$ cat config.mk
export PLATFORM = ihp-sg13g2
export DESIGN_NAME = spi_slave_flat
export DESIGN_NICKNAME = d
export VERILOG_FILES = /design/src/rtl/spi_slave_if.sv /design/src/rtl/spi_slave.sv /design/src/flat_wrapper.sv
export SDC_FILE = /design/constraint.sdc
export NUM_CORES = 1
export LEC_CHECK = 0
export BUFFER_PORTS_ARGS = -buffer_cell sg13g2_buf_2
export CELL_PAD_IN_SITES_DETAIL_PLACEMENT = 0
export CELL_PAD_IN_SITES_GLOBAL_PLACEMENT = 1
export CORE_MARGIN = 24
export CORE_UTILIZATION = 25
export DETAILED_ROUTE_END_ITERATION = 8
export HOLD_SLACK_MARGIN = 0.02
export PLACE_DENSITY_LB_ADDON = 0.1
export SYNTH_ARGS = -nofsm -noshare
export SYNTH_HDL_FRONTEND = slang
export SYNTH_SLANG_ARGS = --single-unit
$ cat constraint.sdc
create_clock -name clk -period 0.9 [get_ports clk]
set_input_delay 0 -clock clk [delete_from_list [all_inputs] [get_ports clk]]
set_output_delay 0 -clock clk [all_outputs]
set_load 0.02 [all_outputs]
$ cat src/rtl/spi_slave_if.sv
// spi_slave_if: SPI pins plus TX/RX handshake bundle for spi_slave.
interface spi_slave_if #(parameter int DATA_WIDTH = 8);
   logic                  sclk;
   logic                  slaveSelect;
   logic                  slaveDataIn;
   logic                  slaveDataOut;
   logic [DATA_WIDTH-1:0] txData;
   logic                  txLoad;
   logic                  txReady;
   logic [DATA_WIDTH-1:0] rxData;
   logic                  rxValid;
   logic                  rxAck;
   logic                  overrun;
   logic                  underrun;
   modport slave (
      input  sclk, slaveSelect, slaveDataIn, txData, txLoad, rxAck,
      output slaveDataOut, txReady, rxData, rxValid, overrun, underrun
   );
   modport master (
      output sclk, slaveSelect, slaveDataIn, txData, txLoad, rxAck,
      input  slaveDataOut, txReady, rxData, rxValid, overrun, underrun
   );
endinterface

$ cat src/rtl/spi_slave.sv
// spi_slave: mode-0 SPI slave oversampled on clk, with one-deep TX buffer and RX register.
module spi_slave #(
   parameter int                    DATA_WIDTH  = 8,
   parameter int                    SYNC_STAGES = 2,
   parameter logic [DATA_WIDTH-1:0] IDLE_FILL   = '1
) (
   input logic        clk,
   input logic        rst,
   spi_slave_if.slave bus
);
   localparam int            CW   = $clog2(DATA_WIDTH);
   localparam logic [CW-1:0] LAST = CW'(DATA_WIDTH - 1);
   typedef enum logic [1:0] {IDLE, LOAD, SHIFT} state_e;
   state_e                 state_q;
   logic [SYNC_STAGES-1:0] sclk_sync_q, ss_sync_q, mosi_sync_q;
   logic                   sclk_prev_q, ss_prev_q, miso_q;
   logic                   tx_ready_q, rx_valid_q, overrun_q, underrun_q;
   logic [CW-1:0]          cnt_q;
   logic [DATA_WIDTH-1:0]  tx_buf_q, rx_data_q, rx_shift_d, tx_load_d;
   logic [DATA_WIDTH-2:0]  tx_shift_q, rx_shift_q;
   logic                   sclk_s, ss_s, mosi_s, rise, fall;
   // Equal synchroniser depth on all three pins keeps MOSI aligned with the detected SCLK edge.
   assign sclk_s     = sclk_sync_q[SYNC_STAGES-1];
   assign ss_s       = ss_sync_q[SYNC_STAGES-1];
   assign mosi_s     = mosi_sync_q[SYNC_STAGES-1];
   assign rise       = sclk_s & ~sclk_prev_q;
   assign fall       = ~sclk_s & sclk_prev_q;
   assign rx_shift_d = {rx_shift_q, mosi_s};
   assign tx_load_d  = tx_ready_q ? IDLE_FILL : tx_buf_q;
   always_ff @(posedge clk) begin
      if (rst) begin
         state_q     <= IDLE;
         sclk_sync_q <= '0;
         ss_sync_q   <= '0;
         mosi_sync_q <= '0;
         sclk_prev_q <= 1'b0;
         ss_prev_q   <= 1'b0;
         miso_q      <= 1'b0;
         tx_ready_q  <= 1'b1;
         rx_valid_q  <= 1'b0;
         overrun_q   <= 1'b0;
         underrun_q  <= 1'b0;
         cnt_q       <= '0;
         tx_buf_q    <= '0;
         rx_data_q   <= '0;
         tx_shift_q  <= '0;
         rx_shift_q  <= '0;
      end else begin
         sclk_sync_q <= {sclk_sync_q[SYNC_STAGES-2:0], bus.sclk};
         ss_sync_q   <= {ss_sync_q[SYNC_STAGES-2:0], bus.slaveSelect};
         mosi_sync_q <= {mosi_sync_q[SYNC_STAGES-2:0], bus.slaveDataIn};
         sclk_prev_q <= sclk_s;
         ss_prev_q   <= ss_s;
         if (bus.txLoad && tx_ready_q) begin
            tx_buf_q   <= bus.txData;
            tx_ready_q <= 1'b0;
         end
         if (bus.rxAck) rx_valid_q <= 1'b0;
         if (!ss_s) begin
            state_q <= IDLE;
            miso_q  <= 1'b0;
            cnt_q   <= '0;
         end else begin
            case (state_q)
               IDLE: state_q <= ss_prev_q ? IDLE : LOAD;
               LOAD: begin
                  tx_shift_q <= tx_load_d[DATA_WIDTH-2:0];
                  miso_q     <= tx_load_d[DATA_WIDTH-1];
                  if (tx_ready_q) underrun_q <= 1'b1;
                  else tx_ready_q <= 1'b1;
                  cnt_q   <= '0;
                  state_q <= SHIFT;
               end
               SHIFT: begin
                  if (rise) begin
                     rx_shift_q <= rx_shift_d[DATA_WIDTH-2:0];
                     cnt_q      <= cnt_q + 1'b1;
                     if (cnt_q == LAST) begin
                        rx_data_q  <= rx_shift_d;
                        rx_valid_q <= 1'b1;
                        if (rx_valid_q && !bus.rxAck) overrun_q <= 1'b1;
                        state_q <= LOAD;
                     end
                  end else if (fall && cnt_q != '0) begin
                     tx_shift_q <= tx_shift_q << 1;
                     miso_q     <= tx_shift_q[DATA_WIDTH-2];
                  end
               end
               default: state_q <= IDLE;
            endcase
         end
      end
   end
   assign bus.slaveDataOut = miso_q;
   assign bus.txReady      = tx_ready_q;
   assign bus.rxData       = rx_data_q;
   assign bus.rxValid      = rx_valid_q;
   assign bus.overrun      = overrun_q;
   assign bus.underrun     = underrun_q;
endmodule

$ cat src/flat_wrapper.sv
// flat-port wrapper written by rule: the top's interface ports become plain ports
module spi_slave_flat 
#(
   parameter int                    DATA_WIDTH  = 8,
   parameter int                    SYNC_STAGES = 2,
   parameter logic [DATA_WIDTH-1:0] IDLE_FILL   = '1
)
  (clk, rst, bus_sclk, bus_slaveSelect, bus_slaveDataIn, bus_txData, bus_txLoad, bus_rxAck, bus_slaveDataOut, bus_txReady, bus_rxData, bus_rxValid, bus_overrun, bus_underrun);
  spi_slave_if #(.DATA_WIDTH(DATA_WIDTH)) bus_i ();
  input logic clk;
  input logic rst;
  input wire logic [$bits(bus_i.sclk)-1:0] bus_sclk;
  input wire logic [$bits(bus_i.slaveSelect)-1:0] bus_slaveSelect;
  input wire logic [$bits(bus_i.slaveDataIn)-1:0] bus_slaveDataIn;
  input wire logic [$bits(bus_i.txData)-1:0] bus_txData;
  input wire logic [$bits(bus_i.txLoad)-1:0] bus_txLoad;
  input wire logic [$bits(bus_i.rxAck)-1:0] bus_rxAck;
  output wire logic [$bits(bus_i.slaveDataOut)-1:0] bus_slaveDataOut;
  output wire logic [$bits(bus_i.txReady)-1:0] bus_txReady;
  output wire logic [$bits(bus_i.rxData)-1:0] bus_rxData;
  output wire logic [$bits(bus_i.rxValid)-1:0] bus_rxValid;
  output wire logic [$bits(bus_i.overrun)-1:0] bus_overrun;
  output wire logic [$bits(bus_i.underrun)-1:0] bus_underrun;
  assign bus_i.sclk = bus_sclk;
  assign bus_i.slaveSelect = bus_slaveSelect;
  assign bus_i.slaveDataIn = bus_slaveDataIn;
  assign bus_i.txData = bus_txData;
  assign bus_i.txLoad = bus_txLoad;
  assign bus_i.rxAck = bus_rxAck;
  assign bus_slaveDataOut = bus_i.slaveDataOut;
  assign bus_txReady = bus_i.txReady;
  assign bus_rxData = bus_i.rxData;
  assign bus_rxValid = bus_i.rxValid;
  assign bus_overrun = bus_i.overrun;
  assign bus_underrun = bus_i.underrun;
  spi_slave #(.DATA_WIDTH(DATA_WIDTH), .SYNC_STAGES(SYNC_STAGES), .IDLE_FILL(IDLE_FILL)) u_core (.clk(clk), .rst(rst), .bus(bus_i));
endmodule
$ cat ihp-sg13g2_excerpts/config.mk
# Excerpt of ihp-sg13g2/config.mk
# The design's config.mk overrides what is set with ?=.
export DONT_USE_CELLS += \
sg13g2_lgcp_1 \
sg13g2_sighold \
sg13g2_slgcp_1 \
sg13g2_dfrbp_2
export IO_PLACER_V ?= Metal2
export IO_PLACER_H ?= Metal3
export CORE_MARGIN ?= 17.5
export PLACE_DENSITY ?= 0.65
export MIN_ROUTING_LAYER    ?= Metal2
export MAX_ROUTING_LAYER    ?= Metal5
$ cat ihp-sg13g2_excerpts/tech.lef
# Excerpt of ihp-sg13g2/lef/sg13g2_tech.lef
LAYER Metal2
  TYPE ROUTING ;
  DIRECTION VERTICAL ;
  PITCH 0.48 ;
  WIDTH 0.20 ;
END Metal2
LAYER Metal3
  TYPE ROUTING ;
  DIRECTION HORIZONTAL ;
  PITCH 0.42 ;
  WIDTH 0.20 ;
END Metal3
LAYER Metal4
  TYPE ROUTING ;
  DIRECTION VERTICAL ;
  PITCH 0.48 ;
  WIDTH 0.20 ;
END Metal4
LAYER Metal5
  TYPE ROUTING ;
  DIRECTION HORIZONTAL ;
  PITCH 0.42 ;
  WIDTH 0.20 ;
END Metal5
# Excerpt of ihp-sg13g2/lef/sg13g2_stdcell.lef
SITE CoreSite
  CLASS CORE ;
  SIZE 0.48 BY 3.78 ;
END CoreSite
$ cat ihp-sg13g2_excerpts/setRC.tcl
# Excerpt of ihp-sg13g2/setRC.tcl
# Resistance in kohm and capacitance in pF, per um of wire. Final timing uses extracted values instead.
set_layer_rc -layer Metal2 -resistance 2.53519E-03 -capacitance 1.69121E-04
set_layer_rc -layer Metal3 -resistance 1.54329E-03 -capacitance 1.82832E-04
set_layer_rc -layer Metal4 -resistance 6.31424E-04 -capacitance 1.66454E-04
set_layer_rc -layer Metal5 -resistance 6.84051E-04 -capacitance 8.57431E-05
set_wire_rc -signal -resistance 2.07259E-03 -capacitance 1.73072E-04
set_wire_rc -clock -resistance 2.48603E-03 -capacitance 1.44812E-04
$ cat ihp-sg13g2_excerpts/cells.lib
/* Parts of the Liberty data used for synthesis and timing (excerpt, values as in the source).
   Cells: for some kinds of gate, the type with the most instances after synthesis of run 1. It also
   covers part of the worst setup path after layout of run 1. Some of that path's arcs have their
   delay table, with only the index points near the path's slews and loads. Other cells, attributes
   and tables are omitted. */
/* ihp-sg13g2/lib/sg13g2_stdcell_typ_1p20V_25C.lib */
library (sg13g2_stdcell_typ_1p20V_25C) {
  delay_model : table_lookup;
  capacitive_load_unit (1,pf);
  leakage_power_unit : "1pW";
  time_unit : "1ns";
  voltage_unit : "1V";
  input_threshold_pct_fall : 50;
  input_threshold_pct_rise : 50;
  nom_temperature : 25;
  nom_voltage : 1.2;
  output_threshold_pct_fall : 50;
  output_threshold_pct_rise : 50;
  slew_lower_threshold_pct_fall : 20;
  slew_lower_threshold_pct_rise : 20;
  slew_upper_threshold_pct_fall : 80;
  slew_upper_threshold_pct_rise : 80;
  operating_conditions (sg13g2_stdcell_typ_1p20V_25C) {
    process : 1;
    temperature : 25;
    voltage : 1.2;
  }
  lu_table_template (TIMING_DELAY_7x7ds1) {
    variable_1 : input_net_transition;
    variable_2 : total_output_net_capacitance;
  }
  cell (sg13g2_a21oi_1) {
    area : 9.072;
    cell_leakage_power : 114.477;
    pin (Y) {
      direction : "output";
      function : "!((A1*A2)+B1)";
    }
    pin (A1) {
      direction : "input";
      capacitance : 0.00301392;
    }
    pin (A2) {
      direction : "input";
      capacitance : 0.00304949;
    }
    pin (B1) {
      direction : "input";
      capacitance : 0.00287829;
    }
  }
  cell (sg13g2_a21oi_2) {
    area : 14.5152;
    pin (Y) {
      direction : "output";
      function : "!((A1*A2)+B1)";
      timing () {
        related_pin : "A2";
        timing_sense : negative_unate;
        timing_type : combinational;
        cell_rise (TIMING_DELAY_7x7ds1) {
          index_1 ("0.0186, 0.0966");
          index_2 ("0.001, 0.0468");
          values ( \
            "0.0509954, 0.185723", \
            "0.0785486, 0.218856" \
          );
        }
      }
    }
    pin (A1) {
      direction : "input";
      capacitance : 0.00581304;
    }
    pin (A2) {
      direction : "input";
      capacitance : 0.00608028;
    }
    pin (B1) {
      direction : "input";
      capacitance : 0.00564011;
    }
  }
  cell (sg13g2_buf_4) {
    area : 14.5152;
    pin (X) {
      direction : "output";
      function : "A";
      timing () {
        related_pin : "A";
        timing_sense : positive_unate;
        timing_type : combinational;
        cell_fall (TIMING_DELAY_7x7ds1) {
          index_1 ("0.0186, 0.0966, 0.174");
          index_2 ("0.001, 0.0936");
          values ( \
            "0.0624446, 0.126646", \
            "0.0998451, 0.165055", \
            "0.124525, 0.191821" \
          );
        }
      }
    }
    pin (A) {
      direction : "input";
      capacitance : 0.00370215;
    }
  }
  cell (sg13g2_dfrbpq_1) {
    area : 48.9888;
    cell_leakage_power : 510.516;
    pin (Q) {
      direction : "output";
      function : "IQ";
    }
    pin (CLK) {
      direction : "input";
      capacitance : 0.00276968;
    }
    pin (D) {
      direction : "input";
      capacitance : 0.00141962;
    }
    pin (RESET_B) {
      direction : "input";
      capacitance : 0.00508666;
    }
    ff (IQ,IQN) {
      clear : "RESET_B'";
      clocked_on : "CLK";
      next_state : "D";
    }
  }
  cell (sg13g2_dfrbpq_2) {
    area : 50.8032;
    pin (Q) {
      direction : "output";
      function : "IQ";
      timing () {
        related_pin : "CLK";
        timing_sense : non_unate;
        timing_type : rising_edge;
        cell_rise (TIMING_DELAY_7x7ds1) {
          index_1 ("0.0186, 0.0966");
          index_2 ("0.001, 0.0468");
          values ( \
            "0.167479, 0.239245", \
            "0.205028, 0.276785" \
          );
        }
      }
    }
    pin (CLK) {
      direction : "input";
      capacitance : 0.00277906;
    }
    pin (D) {
      direction : "input";
      capacitance : 0.00142328;
    }
    pin (RESET_B) {
      direction : "input";
      capacitance : 0.00513072;
    }
    ff (IQ,IQN) {
      clear : "RESET_B'";
      clocked_on : "CLK";
      next_state : "D";
    }
  }
  cell (sg13g2_nand2_1) {
    area : 7.2576;
    cell_leakage_power : 81.2456;
    pin (Y) {
      direction : "output";
      function : "!(A*B)";
    }
    pin (A) {
      direction : "input";
      capacitance : 0.00288593;
    }
    pin (B) {
      direction : "input";
      capacitance : 0.00297812;
    }
  }
  cell (sg13g2_nand2_2) {
    area : 10.8864;
    pin (Y) {
      direction : "output";
      function : "!(A*B)";
      timing () {
        related_pin : "A";
        timing_sense : negative_unate;
        timing_type : combinational;
        cell_fall (TIMING_DELAY_7x7ds1) {
          index_1 ("0.0186, 0.0966, 0.174");
          index_2 ("0.001, 0.0468");
          values ( \
            "0.027759, 0.128487", \
            "0.0486642, 0.169885", \
            "0.0604594, 0.205843" \
          );
        }
      }
    }
    pin (A) {
      direction : "input";
      capacitance : 0.00559162;
    }
    pin (B) {
      direction : "input";
      capacitance : 0.00571313;
    }
  }
  cell (sg13g2_nand3_1) {
    area : 9.072;
    pin (Y) {
      direction : "output";
      function : "!(A*B*C)";
      timing () {
        related_pin : "C";
        timing_sense : negative_unate;
        timing_type : combinational;
        cell_fall (TIMING_DELAY_7x7ds1) {
          index_1 ("0.0186, 0.0966");
          index_2 ("0.001, 0.0234");
          values ( \
            "0.0571511, 0.192513", \
            "0.0828929, 0.223763" \
          );
        }
      }
    }
    pin (A) {
      direction : "input";
      capacitance : 0.00287977;
    }
    pin (B) {
      direction : "input";
      capacitance : 0.00300949;
    }
    pin (C) {
      direction : "input";
      capacitance : 0.00297917;
    }
  }
  cell (sg13g2_nor3_1) {
    area : 9.072;
    cell_leakage_power : 95.0841;
    pin (Y) {
      direction : "output";
      function : "!(A+B+C)";
    }
    pin (A) {
      direction : "input";
      capacitance : 0.00301098;
    }
    pin (B) {
      direction : "input";
      capacitance : 0.00302226;
    }
    pin (C) {
      direction : "input";
      capacitance : 0.00289876;
    }
  }
  cell (sg13g2_nor4_2) {
    area : 21.7728;
    pin (Y) {
      direction : "output";
      function : "!(A+B+C+D)";
      timing () {
        related_pin : "A";
        timing_sense : negative_unate;
        timing_type : combinational;
        cell_rise (TIMING_DELAY_7x7ds1) {
          index_1 ("0.0186, 0.0966");
          index_2 ("0.001, 0.0468, 0.078");
          values ( \
            "0.111204, 0.386114, 0.570494", \
            "0.13666, 0.41212, 0.597162" \
          );
        }
      }
    }
    pin (A) {
      direction : "input";
      capacitance : 0.00575888;
    }
    pin (B) {
      direction : "input";
      capacitance : 0.00571716;
    }
    pin (C) {
      direction : "input";
      capacitance : 0.00567206;
    }
    pin (D) {
      direction : "input";
      capacitance : 0.00553397;
    }
  }
  cell (sg13g2_o21ai_1) {
    area : 9.072;
    cell_leakage_power : 126.64;
    pin (Y) {
      direction : "output";
      function : "!((A1+A2)*B1)";
    }
    pin (A1) {
      direction : "input";
      capacitance : 0.00337155;
    }
    pin (A2) {
      direction : "input";
      capacitance : 0.0033406;
    }
    pin (B1) {
      direction : "input";
      capacitance : 0.00320963;
    }
  }
}
* Cells and area after synthesis of run 1, for the excerpt's cell types *
cells by type
  cell              count  area of all instances (µm²)
  nand2_1           57     413.7
  dfrbpq_1          48     2351.5
  a21oi_1           35     317.5
  nor3_1            15     136.1
  o21ai_1           12     108.9
  nand3_1           4      36.3
  buf_4             3      43.5
  nor4_2            1      21.8
  a21oi_2           1      14.5
  other types (19)  74     678.5
  all cells         250    4122.3

* Worst setup path after layout of run 1, arc by arc *
Extracted parasitics: loads include the wires, and delays are computed at the effective capacitance, not at the whole load.

start of the path
  kind = reg2reg
  launch clock arrival = 0.2309 ns

arcs
  cell      arc     edges       input wire delay (ns)  slew at the input (ns)  fanout  load (pF)  arc delay (ns)  output arrival (ns)
  dfrbpq_2  CLK->Q  rise->rise  0.0000                 0.0446                  3       0.0120     0.1972          0.4282
  nand3_1   C->Y    rise->fall  0.0001                 0.0382                  1       0.0074     0.1025          0.5308
  buf_4     A->X    fall->fall  0.0001                 0.0835                  3       0.0161     0.1041          0.6350
  nor4_2    A->Y    fall->rise  0.0003                 0.0288                  2       0.0142     0.1940          0.8294
  buf_2     A->X    rise->rise  0.0001                 0.1767                  3       0.0223     0.1520          0.9815
  nand2_2   A->Y    rise->fall  0.0001                 0.0594                  1       0.0064     0.0519          1.0335
  a21oi_2   A2->Y   fall->rise  0.0000                 0.0380                  1       0.0020     0.0610          1.0945

at the end point
  arrival time = 1.0945 ns
  data required time = 1.0150 ns
  slack = -0.0795 ns

==> metrics.log, run 1 <==
[metrics] final std cell area, no fill: 5770 um^2
[metrics] setup repair after global routing missed its margin: yes
[metrics] synthesized-area fraction occupied by xor and xnor cells: 0%
[metrics] total congestion overflow: 0
[metrics] count of vias placed by the detailed router: 1892
[metrics] min Tclk post-route: 0.9795 ns
[metrics] commonest cells after routing, fill and taps aside: sg13g2_tiehi, sg13g2_dfrbpq_1, sg13g2_nand2_1
[metrics] core region area: 15990 um^2
[metrics] required time worst endpoint: 1.01 ns
[metrics] die boundary height: 176.4 um
[metrics] post-synthesis instance area: 4122 um^2
[metrics] final std cells w/o fill: 388
[metrics] Crit Path Max Fanout: 3
[metrics] maximum number of pins on one net before global-route repair: 9
[metrics] WL/cell: 21.31 um
[metrics] dominant combinational cell family by area after synthesis: simple AND/OR/NAND/NOR gates
[metrics] number of warnings issued by yosys: 1
[metrics] n_diodes: 0
[metrics] WL Metal4: 10 um
[metrics] slack of the worst reg-to-reg path: -0.08 ns
[metrics] residual DRC count: 0
[metrics] first-pass GRT wire length: 13.05 mm
[metrics] share of power burned in registers: 71.4%
[metrics] GRT Util Overall: 3.794%
[metrics] root buffer cell: sg13g2_buf_4
[metrics] Fmax achieved: 1.021 GHz
[metrics] startpoint of the most critical hold path: bus_txLoad
[metrics] worst setup path category: register to register
[metrics] worst-skew pair later-pin latency: 0.24 ns
[metrics] Metal3 wire length: 3.653 mm
[metrics] largest stage delay on the critical path: 0.20 ns
[metrics] switching pwr: 0.0006468 W
[metrics] Hold Slack: 0.03821 ns
[metrics] crit path capture type: register
[metrics] Relative slew margins: 91.07%
[metrics] logic depth of the worst register-to-register path: 6
[metrics] part of the Yosys area used for sequential elements: 57.04%
[metrics] pins over their fanout limit: 0
[metrics] share of synthesized cell area in and, or, nand and nor gates: 23.94%
[metrics] standard-cell row count: 33
[metrics] synthesis-to-finish area growth: 39.96%
[metrics] worst hold path stage count: 4
[metrics] family with the most delay on the worst path: simple AND/OR/NAND/NOR gates
[metrics] uppermost layer routed: Metal4
[metrics] buffering stage count on the worst path with inverters included: 2
[metrics] clk slew on worst S/H paths: 0.05 ns
[metrics] Final WS setup: -0.07954 ns
[metrics] number of synthesized register bits: 48
[metrics] TritonCTS buffer count: 9
[metrics] Hold Vio Cnt, Final: 0
[metrics] Switching Share: 15.57%
[metrics] Finish-stage setup viols: 27
[metrics] list of cells traversed by the critical path: nand3_1 -> buf_4 -> nor4_2 -> buf_2 -> nand2_2 -> a21oi_2
[metrics] cell depth of the worst setup path: 6
[metrics] power per cell area: 720.0 nW/um^2
[metrics] Critical R2R Capture: u_core.bus.rxData[7]
[metrics] clock tree from TritonCTS: built
[metrics] clk buf depth: 2
[metrics] Hold EP: u_core.tx_buf_q[6]
[metrics] endpoint arrival time on the critical path: 1.09 ns
[metrics] count of port buffers added during placement: 27
[metrics] mux cell area share after synthesis: 0.4401%
[metrics] largest clock skew in the final design: 0.006580 ns
[metrics] Tightest Pin Transition: 0.2240 ns
[metrics] number of antenna violations at the first check in global routing: 0
[metrics] leakage power: 664.5 nW
[metrics] accumulated negative setup slack: -1.312 ns
[metrics] routed vias/inst: 4.876
[metrics] compound-cell area share of the yosys netlist: 13.42%
[metrics] worst voltage drop across the vdd grid: 0.005550 V
[metrics] clock network power share: 23.0%
[metrics] area of the die: 31120 um^2
[metrics] kind of start point of the critical path: register
[metrics] H-tree levels: 3
[metrics] # placed instances: 353
[metrics] Detailed Routing Iterations Pass 1: 4
[metrics] fin. max-slew vios: 0
[metrics] Metal2 Routed Length: 4.606 mm
[metrics] violation count after the first detailed-route iteration: 66
[metrics] width of the die: 176.4 um
[metrics] filler instances: 1040
[metrics] number of well taps: 0
[metrics] Period Utilization, post-route: 108.8%
[metrics] number of standard cells after synthesis: 250
[metrics] number of sinks driven by the clock tree: 48
[metrics] post-detailed-routing wire length: 8.270 mm
[metrics] initial standard-cell utilization of the core: 25.79%
[metrics] status: complete, but fails checks
[metrics] master of the slowest instance on the critical path: sg13g2_dfrbpq_2
[metrics] global placer's final weighted congestion: 0.4643
[metrics] part of the total power dissipated in combinational logic: 5.6%
[metrics] area of placed instances: 5010 um^2
[metrics] worst flop-to-flop path startpoint: u_core.cnt_q[2]
[metrics] antenna viol nets, final: 0
[metrics] estimated wirelength of the detail-placed design: 6.059 mm
[metrics] violations in the final reports: negative setup slack
[metrics] Mapped Avg Cell Area: 16.49 um^2
[metrics] P_int: 0.003507 W
[metrics] fraction of final layout cells with drive strength greater than 1: 30.93%
[metrics] most common cell after layout, fill and taps aside: sg13g2_tiehi
[metrics] number of global-route vias before repair: 2069
[metrics] Hold Path Class: input pin to register
[metrics] io pins: 28
[metrics] Net count, final: 398
[metrics] unique cell type count in the Yosys netlist: 28
[metrics] # Max-Cap Violations: 0
## cells in the mapped netlist
cell	instances	area share (%)
sg13g2_inv_2	1	0.18
sg13g2_nor4_2	1	0.53
sg13g2_nand2b_1	11	2.4
sg13g2_a22oi_1	1	0.26
sg13g2_nand2_1	57	10
sg13g2_nor2b_1	10	2.2
sg13g2_nand2b_2	1	0.35
sg13g2_a21oi_1	35	7.7
sg13g2_nor2_2	1	0.26
sg13g2_a221oi_1	7	2.5
sg13g2_o21ai_1	12	2.6
sg13g2_or4_2	1	0.40
sg13g2_nor3_1	15	3.3
sg13g2_tiehi	1	0.18
sg13g2_buf_4	3	1.1
sg13g2_buf_1	12	2.1
sg13g2_a21oi_2	1	0.35
sg13g2_inv_1	9	1.2
sg13g2_nor2_1	10	1.8
sg13g2_or3_2	1	0.35
sg13g2_nor2b_2	1	0.31
sg13g2_and2_1	1	0.22
sg13g2_nand4_1	2	0.53
sg13g2_nand3_1	4	0.88
sg13g2_buf_2	2	0.44
sg13g2_nor3_2	1	0.40
sg13g2_dfrbpq_1	48	57
sg13g2_mux2_1	1	0.44
## per-layer routing
layer / GRT usage [%] / vias to the layer above
Metal1: - / 1096
Metal2: 9.020 / 788
Metal3: 6.422 / 8
Metal4: 0 / 0
Metal5: 0 / -
## worst max path at each step
stage / slack, ns / start / end
after floorplan: -0.04 / u_core.cnt_q[1] / u_core.bus.rxData[0]
after global placement: -0.07 / u_core.cnt_q[1] / u_core.bus.rxData[1]
after detailed placement: -0.1 / u_core.cnt_q[2] / u_core.tx_shift_q[3]
after CTS: -0.08 / u_core.cnt_q[1] / u_core.bus.rxData[3]
after global routing: -0.16 / u_core.cnt_q[2] / u_core.bus.rxData[7]
final: -0.08 / u_core.cnt_q[2] / u_core.bus.rxData[7]
## worst reg2reg max path: stages (launching register included)
cell and delay [ns]:
sg13g2_dfrbpq_2 0.20, sg13g2_nand3_1 0.10, sg13g2_buf_4 0.10, sg13g2_nor4_2 0.19, sg13g2_buf_2 0.15, sg13g2_nand2_2 0.05, sg13g2_a21oi_2 0.06
## what timing repair did
item,in CTS,in global routing
endpoints found under the hold margin,13,0
pin swaps,8,13
hold buffers,12,0
gates resized for setup,21,38
setup buffers,5,4
endpoints found under the setup margin,26,29
## kinds of logic after synthesis
logic type / count (synthesis)
AOI/OAI and AO/OA: 56
DFF: 48
and+or+nand+nor: 117
buffers and inverters: 27
other: 1
muxes: 1
## per-stage QoR
stage | worst slack, ns | util, % | total power [W]
after CTS | -0.08493 | 34.92 | 0.004205
after floorplan | -0.03709 | - | 0.003120
after global placement | -0.07072 | 31.34 | 0.003199
after global routing | -0.1615 | 36.09 | 0.004326
after detailed placement | -0.09694 | 31.34 | 0.003200
final | -0.07954 | 36.09 | 0.004154
## registers in the layout (all words and copies together), names as in the netlist
signal	cells
u_core.bus.overrun	1
u_core.tx_shift_q	7
u_core.cnt_q	3
u_core.state_q	2
u_core.bus.slaveDataOut	1
u_core.sclk_sync_q	2
u_core.bus.underrun	1
u_core.ss_prev_q	1
u_core.bus.rxValid	1
u_core.tx_buf_q	8
u_core.rx_shift_q	7
u_core.mosi_sync_q	2
u_core.ss_sync_q	2
u_core.sclk_prev_q	1
u_core.bus.txReady	1
u_core.bus.rxData	8
## final cells by class
| class | instances | area (um^2) | share of cell area, % |
|---|---|---|---|
| Tie cell | 48 | 348.4 | 6.038 |
| Timing Repair Buffer | 92 | 1071 | 18.55 |
| Inverter | 10 | 56.25 | 0.9748 |
| Clock buffer | 16 | 181.4 | 3.145 |
| Sequential cell | 48 | 2362 | 40.94 |
| Multi-Input combinational cell | 174 | 1751 | 30.35 |
## power groups by stage
stage / registers, W / logic [W] / clock network, W
after floorplan: 0.00300 / 0.000121 / 0
after global placement: 0.00301 / 0.000193 / 0
after detailed placement: 0.00301 / 0.000194 / 0
after CTS: 0.00296 / 0.000228 / 0.00101
after global routing: 0.00297 / 0.000263 / 0.00110
final: 0.00297 / 0.000233 / 0.000956
No activity file was read; power rests on OpenSTA's default activity.
==> run 2, diff against run 1 <==
CORE_ASPECT_RATIO = 0.7   (was default)
==> metrics.log, run 2 (same netlist as run 1, synthesis figures left out) <==
[metrics] Finish-stage setup viols: 25 (-7.4%)
[metrics] setup repair after global routing missed its margin: yes
[metrics] fin. max-slew vios: 0 (unchanged)
[metrics] worst setup path category: register to register
[metrics] global placer's final weighted congestion: 0.4766 (+2.6%)
[metrics] largest clock skew in the final design: 0.006335 ns (-0.0002453 ns)
[metrics] Crit Path Max Fanout: 4 (+1)
[metrics] H-tree levels: 3 (unchanged)
[metrics] endpoint arrival time on the critical path: 1.06 ns (-0.03 ns)
[metrics] switching pwr: 0.0007146 W (+10%)
[metrics] cell depth of the worst setup path: 6 (unchanged)
[metrics] root buffer cell: sg13g2_buf_8
[metrics] Fmax achieved: 0.9968 GHz (-2.4%)
[metrics] maximum number of pins on one net before global-route repair: 9 (unchanged)
[metrics] io pins: 28 (unchanged)
[metrics] list of cells traversed by the critical path: nor2b_2 -> nand4_1 -> buf_4 -> buf_2 -> a221oi_1 -> nand2b_1
[metrics] post-detailed-routing wire length: 8.157 mm (-1.4%)
[metrics] Net count, final: 396 (-0.50%)
[metrics] clock network power share: 30.2% (+7.2 points)
[metrics] count of vias placed by the detailed router: 1935 (+2.3%)
[metrics] clk buf depth: 2 (unchanged)
[metrics] standard-cell row count: 27 (-18%)
[metrics] number of antenna violations at the first check in global routing: 0 (unchanged)
[metrics] worst hold path stage count: 4 (unchanged)
[metrics] width of the die: 201.5 um (+14%)
[metrics] accumulated negative setup slack: -1.359 ns (-0.04655 ns)
[metrics] number of well taps: 0 (unchanged)
[metrics] core region area: 15630 um^2 (-2.2%)
[metrics] worst-skew pair later-pin latency: 0.18 ns (-0.06 ns)
[metrics] routed vias/inst: 5.013 (+2.8%)
[metrics] first-pass GRT wire length: 12.97 mm (-0.61%)
[metrics] logic depth of the worst register-to-register path: 6 (unchanged)
[metrics] TritonCTS buffer count: 9 (unchanged)
[metrics] fraction of final layout cells with drive strength greater than 1: 27.20% (-3.7 points)
[metrics] kind of start point of the critical path: register
[metrics] min Tclk post-route: 1.003 ns (+0.02366 ns)
[metrics] Hold Vio Cnt, Final: 0 (unchanged)
[metrics] area of the die: 31320 um^2 (+0.63%)
[metrics] crit path capture type: register
[metrics] violations in the final reports: negative setup slack
[metrics] Relative slew margins: 91.29% (+0.22 points)
[metrics] final std cells w/o fill: 386 (-0.52%)
[metrics] WL/cell: 21.13 um (-0.86%)
[metrics] part of the total power dissipated in combinational logic: 5.2% (-0.4 points)
[metrics] Detailed Routing Iterations Pass 1: 4 (unchanged)
[metrics] buffering stage count on the worst path with inverters included: 2 (unchanged)
[metrics] largest stage delay on the critical path: 0.19 ns (about the same)
[metrics] die boundary height: 155.4 um (-12%)
[metrics] residual DRC count: 0 (unchanged)
[metrics] P_int: 0.003891 W (+11%)
[metrics] overall power of the completed layout: 0.004606 W (+11%)
[metrics] share of power burned in registers: 64.6% (-6.8 points)
[metrics] Switching Share: 15.51% (-0.055 points)
[metrics] uppermost layer routed: Metal4
[metrics] count of port buffers added during placement: 27 (unchanged)
[metrics] status: complete, but fails checks
[metrics] Hold Path Class: input pin to register
[metrics] final cell utilization of the core: 36.90% (+0.81 points)
[metrics] total congestion overflow: 0 (unchanged)
[metrics] power per cell area: 798.8 nW/um^2 (+11%)
[metrics] required time worst endpoint: 0.96 ns (-0.05 ns)
[metrics] Period Utilization, post-route: 111.5% (+2.6 points)
[metrics] # Max-Cap Violations: 0 (unchanged)
[metrics] clock tree from TritonCTS: built
[metrics] Tightest Pin Transition: 0.2184 ns (-0.005550 ns)
[metrics] antenna viol nets, final: 0 (unchanged)
[metrics] Metal2 Routed Length: 4.388 mm (-4.7%)
[metrics] Metal3 wire length: 3.736 mm (+2.3%)
[metrics] family with the most delay on the worst path: simple AND/OR/NAND/NOR gates
[metrics] GRT Util Overall: 3.734% (-0.060 points)
[metrics] master of the slowest instance on the critical path: sg13g2_dfrbpq_2
[metrics] initial standard-cell utilization of the core: 26.38% (+0.59 points)
[metrics] synthesis-to-finish area growth: 39.88% (about the same)
[metrics] WL Metal4: 32 um (+220%)
[metrics] leakage power: 638.3 nW (-3.9%)
[metrics] number of global-route vias before repair: 2146 (+3.7%)
[metrics] violation count after the first detailed-route iteration: 101 (+53%)
[metrics] clk slew on worst S/H paths: 0.03 ns (-0.02 ns)
[metrics] DP Worst Slack: -0.1054 ns (-0.008419 ns)
[metrics] n_diodes: 0 (unchanged)
[metrics] estimated wirelength of the detail-placed design: 6.224 mm (+2.7%)
[metrics] number of sinks driven by the clock tree: 48 (unchanged)
[metrics] # placed instances: 356 (+0.85%)
[metrics] worst voltage drop across the vdd grid: 0.02083 V (+280%)
[metrics] pins over their fanout limit: 0 (unchanged)
[metrics] most common cell after layout, fill and taps aside: sg13g2_tiehi
[metrics] commonest cells after routing, fill and taps aside: sg13g2_tiehi, sg13g2_nand2_1, sg13g2_dfrbpq_1
[metrics] Final WS setup: -0.1032 ns (-0.02366 ns)
## run 2: cell types whose count changed in the layout (fill, tap and decap cells not counted), moves of 2 or more
| cell | before | now |
|---|---|---|
| sg13g2_buf_4 | 14 | 7 |
| sg13g2_dfrbpq_2 | 6 | 4 |
| sg13g2_buf_2 | 40 | 33 |
| sg13g2_buf_1 | 32 | 36 |
| sg13g2_a21oi_2 | 18 | 12 |
| sg13g2_nand2_2 | 16 | 13 |
| sg13g2_dfrbpq_1 | 42 | 44 |
| sg13g2_a21oi_1 | 18 | 24 |
| sg13g2_nand2_1 | 41 | 44 |
| sg13g2_buf_8 | 9 | 19 |
## run 2: final cells by class
class / count / area, um^2
Inverter: 10 / 56.25
Timing Repair Buffer: 90 / 1027
Tie cell: 48 / 348.4
Multi-Input combinational cell: 174 / 1713
Fill cell: 1041 / 9861
Clock buffer: 16 / 263.1
Sequential cell: 48 / 2359
## run 2: metrics by stage
stage               hold slack (ns)  instance area, um^2
finish                      0.05057                 5766
global route                0.05139                 5766
CTS                         0.04643                 5652
detailed placement           0.1545                 5030
global placement             0.1556                 5030
floorplan                   0.09013                 4480
## run 2: per-layer routing
layer	vias up	global-route usage (%)
Metal4	0	0
Metal5	-	0
Metal1	1100	-
Metal2	833	8.457
Metal3	2	6.645
## run 2: worst paths after layout
| check | from | endpoint | slack (ns) |
|---|---|---|---|
| max | u_core.state_q[1] | u_core.bus.slaveDataOut | -0.10 |
| min reg2reg | u_core.sclk_sync_q[0] | u_core.sclk_sync_q[1] | 0.26 |
| max reg2reg | u_core.state_q[1] | u_core.bus.slaveDataOut | -0.10 |
| min | bus_rxAck | u_core.bus.rxValid | 0.05 |
## run 2: repair_timing
item	in CTS	in global routing
gates cloned	0	0
resized for setup	34	16
endpoints found under the setup margin	29	31
hold buffers	11	0
setup buffers	3	2
pin swaps	11	7
endpoints found under the hold margin	11	0
## run 2: power by group through the flow
stage	logic, W	registers, W	clock network [W]
finish	0.000239	0.00298	0.00139
global route	0.000271	0.00298	0.00153
CTS	0.000235	0.00298	0.00144
detailed placement	0.000201	0.00300	0
global placement	0.000202	0.00300	0
floorplan	0.000121	0.00300	0
## run 2: worst register-to-register path: stages (launching register included)
cell and delay (ns):
sg13g2_dfrbpq_2 0.19, sg13g2_nor2b_2 0.11, sg13g2_nand4_1 0.14, sg13g2_buf_4 0.12, sg13g2_buf_2 0.09, sg13g2_a221oi_1 0.14, sg13g2_nand2b_1 0.09
==> run 3, diff against run 2 <==
BUFFER_PORTS_ARGS = -buffer_cell sg13g2_buf_4   (was -buffer_cell sg13g2_buf_2)
==> metrics.log, run 3 (same netlist as run 1, synthesis figures left out) <==
[metrics] status: complete, but fails checks
[metrics] violations in the final reports: negative setup slack
[metrics] worst setup path category: register to register
[metrics] global placer's final weighted congestion: 0.4816 (+1.0%)
[metrics] die boundary height: 155.4 um (unchanged)
[metrics] final std cells w/o fill: 390 (+1.0%)
[metrics] buffering stage count on the worst path with inverters included: 2 (unchanged)
[metrics] logic depth of the worst register-to-register path: 6 (unchanged)
[metrics] overall power of the completed layout: 0.004616 W (+0.22%)
[metrics] Tightest Pin Transition: 0.1868 ns (-0.03159 ns)
[metrics] initial standard-cell utilization of the core: 26.38% (unchanged)
[metrics] power per cell area: 785.5 nW/um^2 (-1.7%)
[metrics] count of port buffers added during placement: 27 (unchanged)
[metrics] root buffer cell: sg13g2_buf_8
[metrics] Critical R2R Capture: u_core.bus.slaveDataOut
[metrics] WL/cell: 21.24 um (+0.50%)
[metrics] Final WS setup: -0.09761 ns (+0.005586 ns)
[metrics] maximum number of pins on one net before global-route repair: 9 (unchanged)
[metrics] Period Utilization, post-route: 110.8% (-0.62 points)
[metrics] Net count, final: 400 (+1.0%)
[metrics] # placed instances: 355 (-0.28%)
[metrics] Detailed Routing Iterations Pass 1: 4 (unchanged)
[metrics] GRT Util Overall: 3.803% (+0.069 points)
[metrics] worst flop-to-flop path startpoint: u_core.cnt_q[1]
[metrics] crit path capture type: register
[metrics] Hold EP: u_core.bus.rxValid
[metrics] io pins: 28 (unchanged)
[metrics] most common cell after layout, fill and taps aside: sg13g2_tiehi
[metrics] slack of the worst reg-to-reg path: -0.1 ns (about the same)
[metrics] count of vias placed by the detailed router: 1963 (+1.4%)
[metrics] Relative slew margins: 92.55% (+1.3 points)
[metrics] worst voltage drop across the vdd grid: 0.01921 V (-7.8%)
[metrics] H-tree levels: 3 (unchanged)
[metrics] startpoint of the most critical hold path: bus_rxAck
[metrics] # Max-Cap Violations: 0 (unchanged)
[metrics] residual DRC count: 0 (unchanged)
[metrics] clock tree from TritonCTS: built
[metrics] core region area: 15630 um^2 (unchanged)
[metrics] number of sinks driven by the clock tree: 48 (unchanged)
[metrics] estimated wirelength of the detail-placed design: 6.264 mm (+0.65%)
[metrics] Hold Vio Cnt, Final: 0 (unchanged)
[metrics] leakage power: 637.3 nW (-0.15%)
[metrics] fin. max-slew vios: 0 (unchanged)
[metrics] synthesis-to-finish area growth: 42.56%
[metrics] largest clock skew in the final design: 0.003629 ns (-0.002706 ns)
[metrics] setup repair after global routing missed its margin: yes
[metrics] pins over their fanout limit: 0 (unchanged)
[metrics] area of the die: 31320 um^2 (unchanged)
[metrics] antenna viol nets, final: 0 (unchanged)
[metrics] number of antenna violations at the first check in global routing: 0 (unchanged)
[metrics] routed vias/inst: 5.033 (+0.41%)
[metrics] n_diodes: 0 (unchanged)
[metrics] first-pass GRT wire length: 13.15 mm (+1.4%)
[metrics] number of global-route vias before repair: 2100 (-2.1%)
[metrics] width of the die: 201.5 um (unchanged)
[metrics] standard-cell row count: 27 (unchanged)
[metrics] kind of start point of the critical path: register
[metrics] required time worst endpoint: 0.96 ns (about the same)
[metrics] commonest cells after routing, fill and taps aside: sg13g2_tiehi, sg13g2_dfrbpq_1, sg13g2_nand2_1
[metrics] clk buf depth: 2 (unchanged)
[metrics] family with the most delay on the worst path: simple AND/OR/NAND/NOR gates
[metrics] largest stage delay on the critical path: 0.19 ns (about the same)
[metrics] Finish-stage setup viols: 25 (unchanged)
[metrics] endpoint arrival time on the critical path: 1.06 ns (about the same)
[metrics] master of the slowest instance on the critical path: sg13g2_dfrbpq_2
[metrics] min Tclk post-route: 0.9976 ns (-0.005586 ns)
[metrics] clk slew on worst S/H paths: 0.03 ns (about the same)
[metrics] post-detailed-routing wire length: 8.283 mm (+1.5%)
[metrics] Crit Path Max Fanout: 3 (-1)
[metrics] worst-skew pair later-pin latency: 0.18 ns (about the same)
[metrics] number of well taps: 0 (unchanged)
[metrics] violation count after the first detailed-route iteration: 81 (-20%)
[metrics] fraction of final layout cells with drive strength greater than 1: 26.92% (-0.28 points)
[metrics] worst hold path stage count: 4 (unchanged)
[metrics] Fmax achieved: 1.002 GHz (+0.56%)
[metrics] Hold Path Class: input pin to register
[metrics] TritonCTS buffer count: 9 (unchanged)
[metrics] list of cells traversed by the critical path: or3_2 -> nand4_1 -> buf_1 -> buf_2 -> a221oi_1 -> nand2b_1
[metrics] total congestion overflow: 0 (unchanged)
## run 3: changes by cell type in the layout (fill, tap and decap cells not counted), sizes merged
cell,delta
buf,+4
## run 3: where the power goes
group	switching, W	total (W)	internal [W]
logic	0.000125	0.000244	0.000118
clock network	0.000572	0.00140	0.000823
registers	0.0000201	0.00298	0.00296
## run 3: layer usage
| layer | part of all wire (%) | global-route usage, % | routed length, um |
|---|---|---|---|
| Metal2 | 53 | 8.457 | 4370 |
| Metal3 | 47 | 6.892 | 3879 |
| Metal4 | 0.40 | 0 | 33 |
| Metal5 | 0 | 0 | 0 |
## run 3: timing repair
action | CTS | global route
hold endpoints to repair | 11 | 0
hold buffers | 11 | 0
setup endpoints to repair | 23 | 31
pin swaps | 21 | 13
resized for setup | 28 | 17
setup buffers | 4 | 4
## run 3: per-stage QoR
| stage | TNS, ns | hold slack (ns) | setup slack [ns] | utilization, % | cell area (um^2) |
|---|---|---|---|---|---|
| 6_report | -1.012 | 0.06041 | -0.09761 | 37.61 | 5877 |
| 5_1_grt | -3.026 | 0.05095 | -0.1741 | 37.61 | 5877 |
| 4_1_cts | -1.060 | 0.05207 | -0.08307 | 36.79 | 5750 |
| 3_5_place_dp | -0.8830 | 0.1546 | -0.07430 | 32.92 | 5144 |
| 3_3_place_gp | -0.8442 | 0.1543 | -0.07018 | 32.92 | 5144 |
| 2_1_floorplan | -0.3775 | 0.09013 | -0.03709 | - | 4480 |
## run 3: how the worst max path moves through the flow
stage | startpoint | end | slack, ns | cells past startpoint
3_5_place_dp | u_core.cnt_q[2] | u_core.tx_shift_q[2] | -0.07 | 5
3_3_place_gp | u_core.cnt_q[2] | u_core.tx_shift_q[2] | -0.07 | 5
2_1_floorplan | u_core.cnt_q[1] | u_core.bus.rxData[0] | -0.04 | 4
4_1_cts | u_core.cnt_q[1] | u_core.bus.rxData[7] | -0.08 | 6
5_1_grt | u_core.state_q[1] | u_core.tx_shift_q[3] | -0.17 | 5
6_report | u_core.cnt_q[1] | u_core.bus.slaveDataOut | -0.1 | 6
## run 3: worst register-to-register path, stage by stage, from the launching register on
cell	delay (ns)
sg13g2_dfrbpq_2	0.19
sg13g2_or3_2	0.10
sg13g2_nand4_1	0.17
sg13g2_buf_1	0.11
sg13g2_buf_2	0.08
sg13g2_a221oi_1	0.14
sg13g2_nand2b_1	0.10
## run 3: layout make-up
class / count / area, um^2
Timing Repair Buffer: 94 / 1158
Sequential cell: 48 / 2362
Inverter: 10 / 56.25
Fill cell: 1017 / 9751
Clock buffer: 16 / 263.1
Multi-Input combinational cell: 174 / 1689
Tie cell: 48 / 348.4
